===== src/rtl/mem_access_stage.sv =====
// MEM pipeline stage: issues loads/stores to a 16-bit word memory, hands loads and
// ALU results to write-back through a registered valid/ready slot, counts retirements.
module mem_access_stage #(
  parameter int ADDR_W = 8,
  parameter int DATA_W = 16,
  parameter int REG_W  = 3,
  parameter int CNT_W  = 16
) (
  input  logic              clock,
  input  logic              reset_n,
  input  logic              ex_valid,
  output logic              ex_ready,
  input  logic [1:0]        ex_op,
  input  logic [ADDR_W-1:0] ex_addr,
  input  logic [DATA_W-1:0] ex_data,
  input  logic [REG_W-1:0]  ex_rd,
  output logic              mem_signal_write,
  output logic [ADDR_W-1:0] mem_addr_write,
  output logic [DATA_W-1:0] mem_data_write,
  output logic [ADDR_W-1:0] mem_addr_read,
  input  logic [DATA_W-1:0] mem_data_read,
  output logic              wb_valid,
  input  logic              wb_ready,
  output logic [REG_W-1:0]  wb_rd,
  output logic [DATA_W-1:0] wb_data,
  output logic              wb_reg_write,
  output logic [CNT_W-1:0]  load_count,
  output logic [CNT_W-1:0]  store_count
);
  localparam logic [1:0] OP_PASS  = 2'b00;
  localparam logic [1:0] OP_LOAD  = 2'b01;
  localparam logic [1:0] OP_STORE = 2'b10;

  typedef struct packed {
    logic              valid;
    logic [1:0]        op;
    logic [ADDR_W-1:0] addr;
    logic [DATA_W-1:0] data;
    logic [REG_W-1:0]  rd;
  } s_t;

  typedef struct packed {
    logic              valid;
    logic [REG_W-1:0]  rd;
    logic [DATA_W-1:0] data;
    logic              reg_write;
  } w_t;

  s_t s_q, s_d;
  w_t w_q, w_d;
  logic [ADDR_W-1:0] rd_addr_q, rd_addr_d;
  logic [CNT_W-1:0]  load_cnt_q, load_cnt_d, store_cnt_q, store_cnt_d;
  logic s_is_store, s_is_load, s_retire, w_fill, accept;

  always_comb begin
    s_is_store = s_q.valid && (s_q.op == OP_STORE);
    s_is_load  = s_q.valid && (s_q.op == OP_LOAD);
    // op[1] set means store or bubble: these never wait on the write-back slot
    s_retire   = s_q.valid && (s_q.op[1] || !w_q.valid || wb_ready);
    w_fill     = s_retire && !s_q.op[1];
    accept     = ex_valid && (!s_q.valid || s_retire);

    s_d = s_q;
    if (accept) begin
      s_d.valid = 1'b1;
      s_d.op    = ex_op;
      s_d.addr  = ex_addr;
      s_d.data  = ex_data;
      s_d.rd    = ex_rd;
    end else if (s_retire) begin
      s_d.valid = 1'b0;
    end

    // Load data is captured at the edge the entry moves into W
    w_d = w_q;
    if (w_fill) begin
      w_d.valid     = 1'b1;
      w_d.rd        = s_q.rd;
      w_d.data      = (s_q.op == OP_LOAD) ? mem_data_read : s_q.data;
      w_d.reg_write = 1'b1;
    end else if (w_q.valid && wb_ready) begin
      w_d.valid     = 1'b0;
      w_d.reg_write = 1'b0;
    end

    rd_addr_d   = s_is_load ? s_q.addr : rd_addr_q;
    load_cnt_d  = load_cnt_q + ((w_fill && s_q.op == OP_LOAD) ? CNT_W'(1) : CNT_W'(0));
    store_cnt_d = store_cnt_q + (s_is_store ? CNT_W'(1) : CNT_W'(0));
  end

  always_ff @(posedge clock or negedge reset_n) begin
    if (!reset_n) begin
      s_q         <= '0;
      w_q         <= '0;
      rd_addr_q   <= '0;
      load_cnt_q  <= '0;
      store_cnt_q <= '0;
    end else begin
      s_q         <= s_d;
      w_q         <= w_d;
      rd_addr_q   <= rd_addr_d;
      load_cnt_q  <= load_cnt_d;
      store_cnt_q <= store_cnt_d;
    end
  end

  assign ex_ready         = !s_q.valid || s_retire;
  assign mem_signal_write = s_is_store;
  assign mem_addr_write   = s_q.addr;
  assign mem_data_write   = s_q.data;
  assign mem_addr_read    = rd_addr_d;
  assign wb_valid         = w_q.valid;
  assign wb_rd            = w_q.rd;
  assign wb_data          = w_q.data;
  assign wb_reg_write     = w_q.reg_write;
  assign load_count       = load_cnt_q;
  assign store_count      = store_cnt_q;

  logic unused_pass;
  assign unused_pass = (OP_PASS == 2'b00);
endmodule


===== config.mk =====
export PLATFORM = ihp-sg13g2
export DESIGN_NAME = mem_access_stage
export DESIGN_NICKNAME = d
export VERILOG_FILES = /design/src/rtl/mem_access_stage.sv
export SDC_FILE = /design/constraint.sdc
export NUM_CORES = 1
export LEC_CHECK = 0
export CAP_MARGIN = 25
export CORE_ASPECT_RATIO = 0.8
export CORE_MARGIN = 20
export CORE_UTILIZATION = 48
export CTS_CLUSTER_DIAMETER = 60
export CTS_CLUSTER_SIZE = 8
export DETAILED_ROUTE_END_ITERATION = 10
export DONT_BUFFER_PORTS = 1
export GPL_TIMING_DRIVEN = 0
export PLACE_DENSITY_LB_ADDON = 0.05
export SLEW_MARGIN = 10
export SYNTH_ARGS = -nofsm -noshare
export SYNTH_HDL_FRONTEND = slang
export SYNTH_SLANG_ARGS = --single-unit

===== constraint.sdc =====
create_clock -name clock -period 1.5 [get_ports clock]
set_input_delay 0.15 -clock clock [delete_from_list [all_inputs] [get_ports clock]]
set_output_delay 0.15 -clock clock [all_outputs]
set_load 0.05 [all_outputs]

After elaboration in Yosys (flattened, before gate mapping)
Index checks and enable logic that the tools add are counted.
Operators by class
  $add $sub $neg: 2
  eq/ne operators: 2
  mux-type cells: 8
  reductions and logical operators: 15
Operators by type and width (number)
  adder 16 x 1 -> 16 bit: 2
  2-to-1 mux 16 bit: 1
  2-to-1 mux 8 bit: 1
  logical AND 1 bit: 7
  2-to-1 mux 1 bit: 6
  nonzero test 2 bit: 2
  logical NOT 1 bit: 3
  logical OR 1 bit: 3
  == test 2 x 1 -> 1 bit, second input constant: 1
  == test 2 bit, second input constant: 1
Storage, ports and cells
  flip-flop bits (word level): 90
  bits of input ports: 49
  output and inout bits: 87
  logic and storage cells: 38

Logic depth before layout (Yosys ltp)
Gate-level depths: netlist of the first run.
  word-level depth: 8
  gate-level depth with buffers: 6
  gate-level depth less buffers: 4

Worst setup path after synthesis of the first run
Ideal clock, no wire load.
  path type: register to register
  from: reg, netlist name wb_reg_write
  to: reg s_q[27] in the netlist's numbering
  library setup time: 0.122 ns
  arrival time: 1.442 ns
  required time: 1.378 ns
  setup slack: -0.064 ns
  stages on the path, launching flop included: 7
  buffers on the path: 2
  clock period less this slack: 1.564 ns
  path through: dfrbpq_1 > nor2b_2 > nand3b_1 > nand2_2 > buf_8 > buf_16 > mux2_1
RTL lines
  end signal: assignment: line 93  | s_q <= '0;
  end signal: assignment: line 99  | s_q <= s_d;
  end: declaration: line 49  | s_t s_q, s_d;

==> results of run 1 <==
[flip-flops by register name, indices dropped and copies added, names as in the netlist]
register and cells:
load_count 16, mem_data_write 16, store_count 16, wb_data 16, mem_addr_write 8, rd_addr_q 8
s_q 6, wb_rd 3, wb_reg_write 1
[area by class of cell]
| class | instances | area, µm² |
|---|---|---|
| fill | 717 | 5650 |
| sequential | 90 | 4410 |
| multi-input combinational | 194 | 2310 |
| timing repair buffer | 66 | 1110 |
| clock buffer | 26 | 457 |
| buffer | 37 | 336 |
| clock inverter | 6 | 32.7 |
| inverter | 4 | 21.8 |
[path summary, 6_finish.rpt]
check                           depth (start not counted)  slack, ns                end
worst max-delay path                                    8      -0.12  mem_addr_write[0]
worst min-delay path                                    3       0.03        wb_data[15]
worst max register to register                          8      -0.12  mem_addr_write[0]
worst min register to register                          1       0.32           wb_rd[2]
max in group asynchronous                               1       0.44     load_count[14]
min in group asynchronous                               1       0.06         wb_data[7]
[per-layer routing]
metal	global-route usage (%)	up-vias
Metal1	-	1331
Metal5	0	-
Metal3	11.0	21
Metal4	0	0
Metal2	18.5	1156
[cells by family (layout without fill, tap and decap cells)]
| kind of cell | after synthesis | after routing | synth area share, % |
|---|---|---|---|
| AO/OA/AOI/OAI | 32 | 32 | 4.10 |
| multiplexers | 40 | 40 | 10.3 |
| AND/OR/NAND/NOR | 90 | 90 | 11.6 |
| XOR/XNOR | 32 | 32 | 6.56 |
| buffers and inverters | 42 | 139 | 5.23 |
| flip-flops | 90 | 90 | 62.3 |
[power by group through the flow]
stage	Sequential, W	Combinational, W	Clock, W
final	0.00467	0.00102	0.00149
after global routing	0.00472	0.00110	0.00161
after CTS	0.00468	0.000976	0.00154
after detailed placement	0.00471	0.000854	0
after global placement	0.00470	0.000838	0
after floorplan	0.00458	0.000741	0
[worst max-delay path, delay by kind of cell, from the launching register on]
kind          cells  cell delay, ns
mux               1            0.15
buf+inv           4            0.31
simple gates      3            0.76
flops             1            0.27
[repair_timing]
action | 4_1_cts | 5_1_grt
hold endpoints to repair | 105 | 7
pin swaps | 2 | 1
hold buffers | 45 | 3
gates cloned | 0 | 0
setup endpoints to repair | 36 | 46
setup buffers | 6 | 4
gates resized for setup | 18 | 8
[cells in the mapped netlist, types with 5 or more instances]
| library cell | n |
|---|---|
| nor4_1 | 5 |
| a21oi_1 | 32 |
| mux2_1 | 40 |
| nor3_1 | 5 |
| buf_1 | 32 |
| nand3_1 | 7 |
| nand2_1 | 16 |
| and2_1 | 18 |
| xnor2_1 | 19 |
| nor2_1 | 20 |
| xor2_1 | 13 |
| dfrbpq_1 | 90 |
[per-stage QoR]
step           util, %  hold slack (ns)  setup TNS (ns)
6_report          60.6           0.0293           -2.11
5_1_grt           60.6          0.00391           -4.64
4_1_cts           59.7          -0.0704           -2.42
3_5_place_dp      49.9            0.253          -13.38
3_3_place_gp      49.4            0.251           -4.16
2_1_floorplan        -            0.247               0
[placed cells by master (no fill, tap or decap), types with 4 or more instances in the layout]
cell	synthesis	routed
a21oi_1	32	32
and2_1	18	18
buf_1	32	51
buf_16	1	5
buf_8	1	20
dfrbpq_1	90	89
dlygate4sd3_1	0	47
inv_1	4	10
mux2_1	40	35
mux2_2	0	5
nand2_1	16	16
nand2b_1	4	4
nand3_1	7	7
nand3b_1	4	4
nand4_1	4	4
nor2_1	20	20
nor3_1	5	5
nor4_1	5	5
xnor2_1	19	19
xor2_1	13	13
==> results.py, run 1 <==
metrics = {
    "setup_path": {
        "path_max_fanout": 8,
        "worst-setup-path-type": "flip-flop to flip-flop",
        "crit_arrival_ns": 1.83,
        "cpMaxStageDelayCell": "nand3b_1",
        "required_ns": 1.71,
        "cp-start-kind": "flip-flop",
        "cp_common_cell": "buf_16",
        "reg2reg_from": "wb_reg_write",
        "critPathMaxStageDelay_ns": 0.48,
        "critPathLaunch": "wb_reg_write",
        "path_cells": "nor2b_2 > nand3b_1 > nand2_2 > buf_8 > buf_16 > buf_16 > buf_16 > mux2_1",
        "critPathCaptureType": "flip-flop",
    },
    "cells_and_area": {
        "design_area_um2": 8680,
        "drive_gt1_share_pct": 9.69,
        "diodes": 0,
        "final_net_count": 459,
        "final-instance-count-excl-fill": 423,
        "syn2layout_area_growth_pct": 22.6,
    },
    "power": {
        "peakVddDrop_uv": 12500,
        "p_sw_share_pct": 27.8,
        "leakagePower_nw": 420,
        "p_comb_share_pct": 14.2,
        "intPower_w": 0.00518,
        "p_sw_w": 0.00200,
        "pwr-share-clk_pct": 20.8,
        "power_w": 0.00718,
        "power_density_nw_per_um2": 827,
        "seq_power_share_pct": 65.0,
    },
    "sta": {
        "min_period_ns": 1.62,
        "setup_viol": 29,
        "final_max_slew_viol_count": 0,
        "hold_viol_final": 0,
        "drv_fanout": 3,
        "maxSlewHeadroom_pct": 67.7,
        "max_freq_mhz": 618,
        "worst_pin_slew_ns": 0.811,
        "clock_skew_ns": 0.00281,
        "worst_slack_ns": -0.117,
        "rsz0062_at_grt": "yes",
        "post-route-period-util_pct": 108,
    },
    "floorplan": {
        "coreArea_um2": 14300,
        "die_x_um": 176,
        "boundaryPins": 136,
        "n_tap_cell": 0,
        "die-area_um2": 26100,
        "rows": 28,
        "initial_utilization_pct": 49.4,
        "die_h_um": 149,
    },
    "outcome": {
        "violations": "max-fanout violations, negative setup slack",
        "status": "complete, but fails checks",
    },
    "synth": {
        "synth_area_um2": 7080,
        "yosysSeqAreaShare_pct": 62.3,
        "ys.flop_type": "dfrbpq_1",
        "ys_ff_latch": 90,
        "synthTopCellsByArea": "dfrbpq_1, mux2_1, a21oi_1",
        "yosysWarnings": 1,
        "yosys.area.top_type": "dfrbpq_1",
        "postSynthAreaPerCell_um2": 21.7,
        "syn_nets": 375,
        "synth.distinct_cells": 26,
        "synth_cells": 326,
        "synth_top_area_share_pct": 62.3,
    },
    "routing": {
        "wl_per_cell_um": 32.6,
        "ant_nets": 0,
        "drtIter0Drc": 119,
        "metal2_length_um": 7550,
        "wl_metal3_um": 6150,
        "wirelength_um": 13800,
        "avgViaCountPerCell": 5.93,
        "route.metal4.wl_um": 102,
        "top_layer_used": "Metal4",
        "drc": 0,
        "via_count": 2508,
        "drtPass1Iterations": 4,
    },
    "global_route": {
        "grt_first_pass_wirelength_um": 20300,
        "grt-ovfl-total": 0,
        "grt_max_degree": 91,
        "antenna_found_initial": 0,
        "grt_use_total_pct": 7.14,
        "grt_pass1_vias": 2744,
    },
    "clock_network": {
        "clk_pin_slew_ns": 0.04,
        "cts_tree": "built",
        "cts_max_level": 4,
        "numCtsBuffers": 17,
        "clock_path_buffers": 2,
        "cts_sinks": 90,
        "cts_root_buf": "buf_4",
        "clkLatencyLatePin_ns": 0.33,
    },
    "place": {
        "place_hpwl_um": 9810,
        "io_buffers": 0,
        "place_area_um2": 7150,
        "post-place-ws_ns": -0.791,
        "gp_congestion": 0.558,
        "place_inst": 335,
    },
    "hold_path": {
        "hp-start": "mem_data_read[15]",
        "hp-class": "input pin to flip-flop",
    },
    "flow_run": {
        "cap_violations": 0,
    },
}
(Power assumes the default switching activity.)
==> run 2, diff against run 1 <==
CAP_MARGIN = 30   (was 25)
RECOVER_POWER = 100   (was not set)
==> results.py, run 2 (same netlist as run 1, synthesis figures left out) <==
metrics = {
    "global_route": {
        "grt_pass1_vias": 2744,
        "grt_first_pass_wirelength_um": 20300,
        "grt_max_degree": 91,
        "grt_use_total_pct": 7.14,
        "grt-ovfl-total": 0,
        "antenna_found_initial": 0,
    },
    "cells_and_area": {
        "num-fill-cells": 722,
        "design_area_um2": 8640,
        "final_net_count": 459,
        "final-instance-count-excl-fill": 423,
        "diodes": 0,
        "drive_gt1_share_pct": 9.46,
        "syn2layout_area_growth_pct": 22.0,
        "final_cell_mix": "dfrbpq_1, buf_1, dlygate4sd3_1, mux2_1, a21oi_1",
        "final_common_cell": "dfrbpq_1",
    },
    "setup_path": {
        "critPathBufInv": 4,
        "critPathLaunch": "wb_reg_write",
        "reg2reg_from": "wb_reg_write",
        "cp-start-kind": "flip-flop",
        "critPathCaptureType": "flip-flop",
        "rr_endpoint": "mem_addr_write[0]",
        "r2r_slack_ns": -0.12,
        "critPathMaxStageDelay_ns": 0.48,
        "path_cells": "nor2b_2 > nand3b_1 > nand2_2 > buf_8 > buf_16 > buf_16 > buf_16 > mux2_1",
        "cp_common_cell": "buf_16",
        "cpMaxStageDelayCell": "nand3b_1",
        "required_ns": 1.71,
        "critPathTopFamily": "simple AND/OR/NAND/NOR gates",
        "path_max_fanout": 8,
        "worst-setup-path-type": "flip-flop to flip-flop",
        "cp.depth": 8,
        "crit_arrival_ns": 1.83,
        "ff2ff_path_depth": 8,
    },
    "sta": {
        "post-route-period-util_pct": 108,
        "max_freq_mhz": 618,
        "worst_pin_slew_ns": 0.811,
        "setup_viol": 29,
        "final_max_slew_viol_count": 0,
        "drv_fanout": 3,
        "min_period_ns": 1.62,
        "clock_skew_ns": 0.00281,
        "rsz0062_at_grt": "yes",
        "hold_viol_final": 0,
        "worst_slack_ns": -0.117,
        "maxSlewHeadroom_pct": 67.7,
    },
    "power": {
        "peakVddDrop_uv": 12500,
        "p_comb_share_pct": 14.1,
        "leakagePower_nw": 421,
        "power_w": 0.00717,
        "intPower_w": 0.00518,
        "power_density_nw_per_um2": 830,
        "pwr-share-clk_pct": 20.8,
        "p_sw_share_pct": 27.8,
        "seq_power_share_pct": 65.1,
        "p_sw_w": 0.00200,
    },
    "outcome": {
        "status": "complete, but fails checks",
        "violations": "max-fanout violations, negative setup slack",
    },
    "place": {
        "place_inst": 335,
        "place_hpwl_um": 9810,
        "gp_congestion": 0.558,
        "io_buffers": 0,
        "place_area_um2": 7150,
    },
    "clock_network": {
        "numCtsBuffers": 17,
        "clk_pin_slew_ns": 0.04,
        "cts_sinks": 90,
        "cts_max_level": 4,
        "cts_tree": "built",
        "cts_root_buf": "buf_4",
        "clkLatencyLatePin_ns": 0.33,
        "clock_path_buffers": 2,
    },
    "routing": {
        "via_count": 2507,
        "avgViaCountPerCell": 5.93,
        "drtIter0Drc": 119,
        "drtPass1Iterations": 4,
        "route.metal4.wl_um": 102,
        "drc": 0,
        "wirelength_um": 13800,
        "ant_nets": 0,
        "wl_metal3_um": 6150,
        "metal2_length_um": 7550,
        "wl_per_cell_um": 32.6,
    },
    "hold_path": {
        "hp-class": "input pin to flip-flop",
        "holdPathEnd": "wb_data[15]",
        "min_path_cells": 3,
        "hp-start": "mem_data_read[15]",
    },
    "floorplan": {
        "rows": 28,
        "boundaryPins": 136,
        "die_x_um": 176,
        "coreArea_um2": 14300,
        "die_h_um": 149,
        "n_tap_cell": 0,
        "die-area_um2": 26100,
        "initial_utilization_pct": 49.4,
    },
    "flow_run": {
        "cap_violations": 0,
    },
}
run 2: cell type report:
class / count / area, µm² / area share, %
repair buffers: 66 / 1080 / 12.5
inverters: 4 / 21.8 / 0.252
multi-input cells: 194 / 2310 / 26.7
clock buffers: 26 / 457 / 5.29
flip-flops and latches: 90 / 4410 / 51.1
plain buffers: 37 / 328 / 3.80
clock inverters: 6 / 32.7 / 0.378
run 2: worst max-delay path by stage:
stage / end
after floorplan: s_q[27]
after global placement: mem_addr_write[0]
after detailed placement: mem_addr_write[0]
final: mem_addr_write[0]
after CTS: mem_addr_write[0]
after global routing: mem_addr_write[3]
run 2: worst min-delay path, cell delays in order:
cell and delay, ns:
and2_1 0.05, a21oi_1 0.06, a21oi_1 0.07
run 2: metal layers:
layer,track usage [%],up-vias,share of wire (%)
Metal1,-,1331,-
Metal2,18.5,1155,55
Metal3,11.0,21,45
Metal4,0,0,0.74
Metal5,0,-,0
run 2: power groups by stage:
stage	clock, W	combinational (W)	sequential, W
2_1_floorplan	0	0.000741	0.00458
3_3_place_gp	0	0.000838	0.00470
3_5_place_dp	0	0.000854	0.00471
4_1_cts	0.00154	0.000976	0.00468
5_1_grt	0.00161	0.00109	0.00472
6_report	0.00149	0.00101	0.00467
run 2: repair_timing:
action                                  CTS  global route
setup buffers                             6             4
gates resized for setup                  18             8
hold endpoints to repair                105             7
endpoints found under the setup margin   36            46
pin swaps                                 2             1
hold buffers                             45             3
run 2: per-stage QoR:
stage	setup slack (ns)	hold slack (ns)	setup TNS, ns	util, %
2_1_floorplan	0.0266	0.247	0	-
3_3_place_gp	-0.179	0.251	-4.16	49.4
3_5_place_dp	-0.791	0.253	-13.38	49.9
4_1_cts	-0.128	-0.0704	-2.42	59.7
5_1_grt	-0.208	0.00391	-4.64	60.3
6_report	-0.117	0.0293	-2.11	60.3
==> run 3, diff against run 2 <==
ABC_AREA = 1   (was not set)
HOLD_SLACK_MARGIN = 0.03   (was not set)
SLEW_MARGIN = 15   (was 10)
==> results.py, run 3 <==
metrics = {
    "outcome": {
        "status": "complete, but fails checks",
        "violations": "max-fanout violations, negative setup slack",
    },
    "sta": {
        "hold_viol_final": 0,
        "maxSlewHeadroom_pct": 64.8,
        "setup_viol": 47,
        "whs_ns": 0.0533,
        "min_period_ns": 1.85,
        "drv_fanout": 3,
        "worst_pin_slew_ns": 0.884,
        "final_max_slew_viol_count": 0,
        "post-route-period-util_pct": 123,
        "max_freq_mhz": 542,
        "rsz0062_at_grt": "yes",
        "clock_skew_ns": 0.00526,
        "worst_slack_ns": -0.346,
    },
    "global_route": {
        "grt_first_pass_wirelength_um": 23300,
        "grt_use_total_pct": 8.36,
        "grt_pass1_vias": 3052,
        "antenna_found_initial": 0,
        "grt_max_degree": 91,
        "grt-ovfl-total": 0,
    },
    "cells_and_area": {
        "diodes": 0,
        "drive_gt1_share_pct": 18.3,
        "final_net_count": 534,
        "final_cell_mix": "buf_1, dfrbpq_1, dlygate4sd3_1, inv_1",
        "final_common_cell": "buf_1",
        "num-fill-cells": 592,
        "syn2layout_area_growth_pct": 35.4,
    },
    "synth": {
        "synth_cells": 339,
        "ys_ff_latch": 90,
        "synth.most_common_cell": "dfrbpq_1",
        "synth_area_um2": 6880,
        "ys.flop_type": "dfrbpq_1",
        "synth_commonest_cells": "dfrbpq_1, inv_1, buf_1, mux2_1, nand2_1",
        "postSynthAreaPerCell_um2": 20.3,
        "yosysSeqAreaShare_pct": 64.1,
        "yosysWarnings": 1,
        "synth_top_area_share_pct": 64.1,
        "syn_nets": 388,
        "synthTopCellsByArea": "dfrbpq_1, mux2_1, buf_1",
        "synth.distinct_cells": 20,
        "yosys.area.top_type": "dfrbpq_1",
    },
    "routing": {
        "ant_nets": 0,
        "wirelength_um": 15400,
        "avgViaCountPerCell": 5.59,
        "via_count": 2779,
        "drtPass1Iterations": 4,
        "wl_per_cell_um": 31.0,
        "drc": 0,
        "drtIter0Drc": 139,
    },
    "place": {
        "gp_congestion": 0.570,
        "io_buffers": 0,
        "place_hpwl_um": 9940,
    },
    "setup_path": {
        "worst-setup-path-type": "flip-flop to flip-flop",
        "reg2reg_from": "store_count[0]",
        "path_max_fanout": 4,
        "cp-start-kind": "flip-flop",
        "critPathLaunch": "store_count[0]",
        "critPathCaptureType": "flip-flop",
        "crit_arrival_ns": 2.07,
        "required_ns": 1.72,
    },
    "clock_network": {
        "clk_pin_slew_ns": 0.04,
        "cts_max_level": 4,
        "clock_path_buffers": 2,
        "clkLatencyLatePin_ns": 0.34,
        "cts_sinks": 90,
        "numCtsBuffers": 17,
        "cts_root_buf": "buf_4",
        "cts_tree": "built",
    },
    "floorplan": {
        "coreArea_um2": 13600,
        "rows": 27,
        "die_h_um": 147,
        "initial_utilization_pct": 50.5,
        "die_x_um": 174,
        "n_tap_cell": 0,
        "die-area_um2": 25600,
        "boundaryPins": 136,
    },
    "hold_path": {
        "hp-class": "input pin to flip-flop",
        "hp-start": "wb_ready",
    },
    "power": {
        "leakagePower_nw": 354,
        "power_w": 0.00698,
        "peakVddDrop_uv": 6250,
        "power_density_nw_per_um2": 749,
    },
    "flow_run": {
        "cap_violations": 0,
    },
}
-- run 3: cell types whose count changed in the layout (fill, tap and decap cells not counted), moves of 12 or more --
| cell | change |
|---|---|
| buf_1 | +39 |
| inv_1 | +32 |
| nor2_1 | -16 |
| a22oi_1 | +16 |
| a21oi_1 | -12 |
| and2_1 | -17 |
-- run 3: layout make-up --
type                    count  area [µm²]  area share (%)
flip-flops and latches     90        4420            47.4
multi-input cells         173        2060            22.2
inverters                  39         232            2.49
repair buffers            129        1770            19.0
clock buffers              25         450            4.83
clock inverters             6        32.7           0.351
plain buffers              35         354            3.80
-- run 3: final timing paths --
check	endpoint	slack (ns)	depth (start not counted)
setup reg to reg	store_count[13]	-0.35	15
hold reg to reg	s_q[1]	0.30	2
setup / recovery	store_count[13]	-0.35	15
hold / removal	wb_reg_write	0.05	4
max in group asynchronous	load_count[14]	0.32	2
min in group asynchronous	load_count[15]	0.78	1
-- run 3: critical path: stages (launching register included) --
cell and delay, ns:
dfrbpq_2 0.28, nor2b_2 0.16, nand2_2 0.07, nor2b_2 0.08, nand2_2 0.07, nor3_2 0.12, buf_2 0.11, nand2_2 0.07
nor2b_2 0.08, nand2_2 0.06, nor2b_2 0.07, nand3_1 0.15, nor3_2 0.21, buf_1 0.11, buf_1 0.06, nor2b_1 0.03
-- run 3: logic make-up (layout without fill, tap and decap cells) --
group,after synthesis,count (layout),synth area share (%)
flip-flops,90,90,64.1
buffers and inverters,76,234,7.17
AND/OR/NAND/NOR,72,72,9.23
AO/OA/AOI/OAI,49,49,6.87
multiplexers,32,32,8.44
XOR/XNOR,20,20,4.22
-- run 3: per-stage QoR --
stage / area, µm² / setup WS (ns) / std cells / utilization [%] / setup TNS [ns]
final: 9320 / -0.346 / 497 / 68.4 / -9.49
after global routing: 9320 / -0.543 / 497 / 68.4 / -16.24
after CTS: 9260 / -0.232 / 511 / 68.0 / -6.01
after detailed placement: 7000 / -0.822 / 349 / 51.4 / -16.77
after global placement: 6930 / -0.545 / 339 / 50.9 / -9.30
after floorplan: 6930 / -0.273 / 339 / - / -1.53
-- run 3: power breakdown --
part           switching [W]  internal (W)
Combinational       0.000568      0.000418
Sequential          0.000695       0.00380
Clock               0.000628      0.000876
-- run 3: timing repair --
| action | CTS | global route |
|---|---|---|
| setup endpoints to repair | 55 | 74 |
| resized for setup | 53 | 38 |
| hold buffers | 45 | 3 |
| endpoints found under the hold margin | 135 | 64 |
| setup buffers | 90 | 29 |
| pin swaps | 12 | 14 |
-- run 3: layer usage --
metal	vias to the layer above	wire, µm	track usage (%)
Metal1	1468	-	-
Metal2	1290	8150	20.7
Metal3	21	7090	13.6
Metal4	0	160	0
Metal5	-	0	0
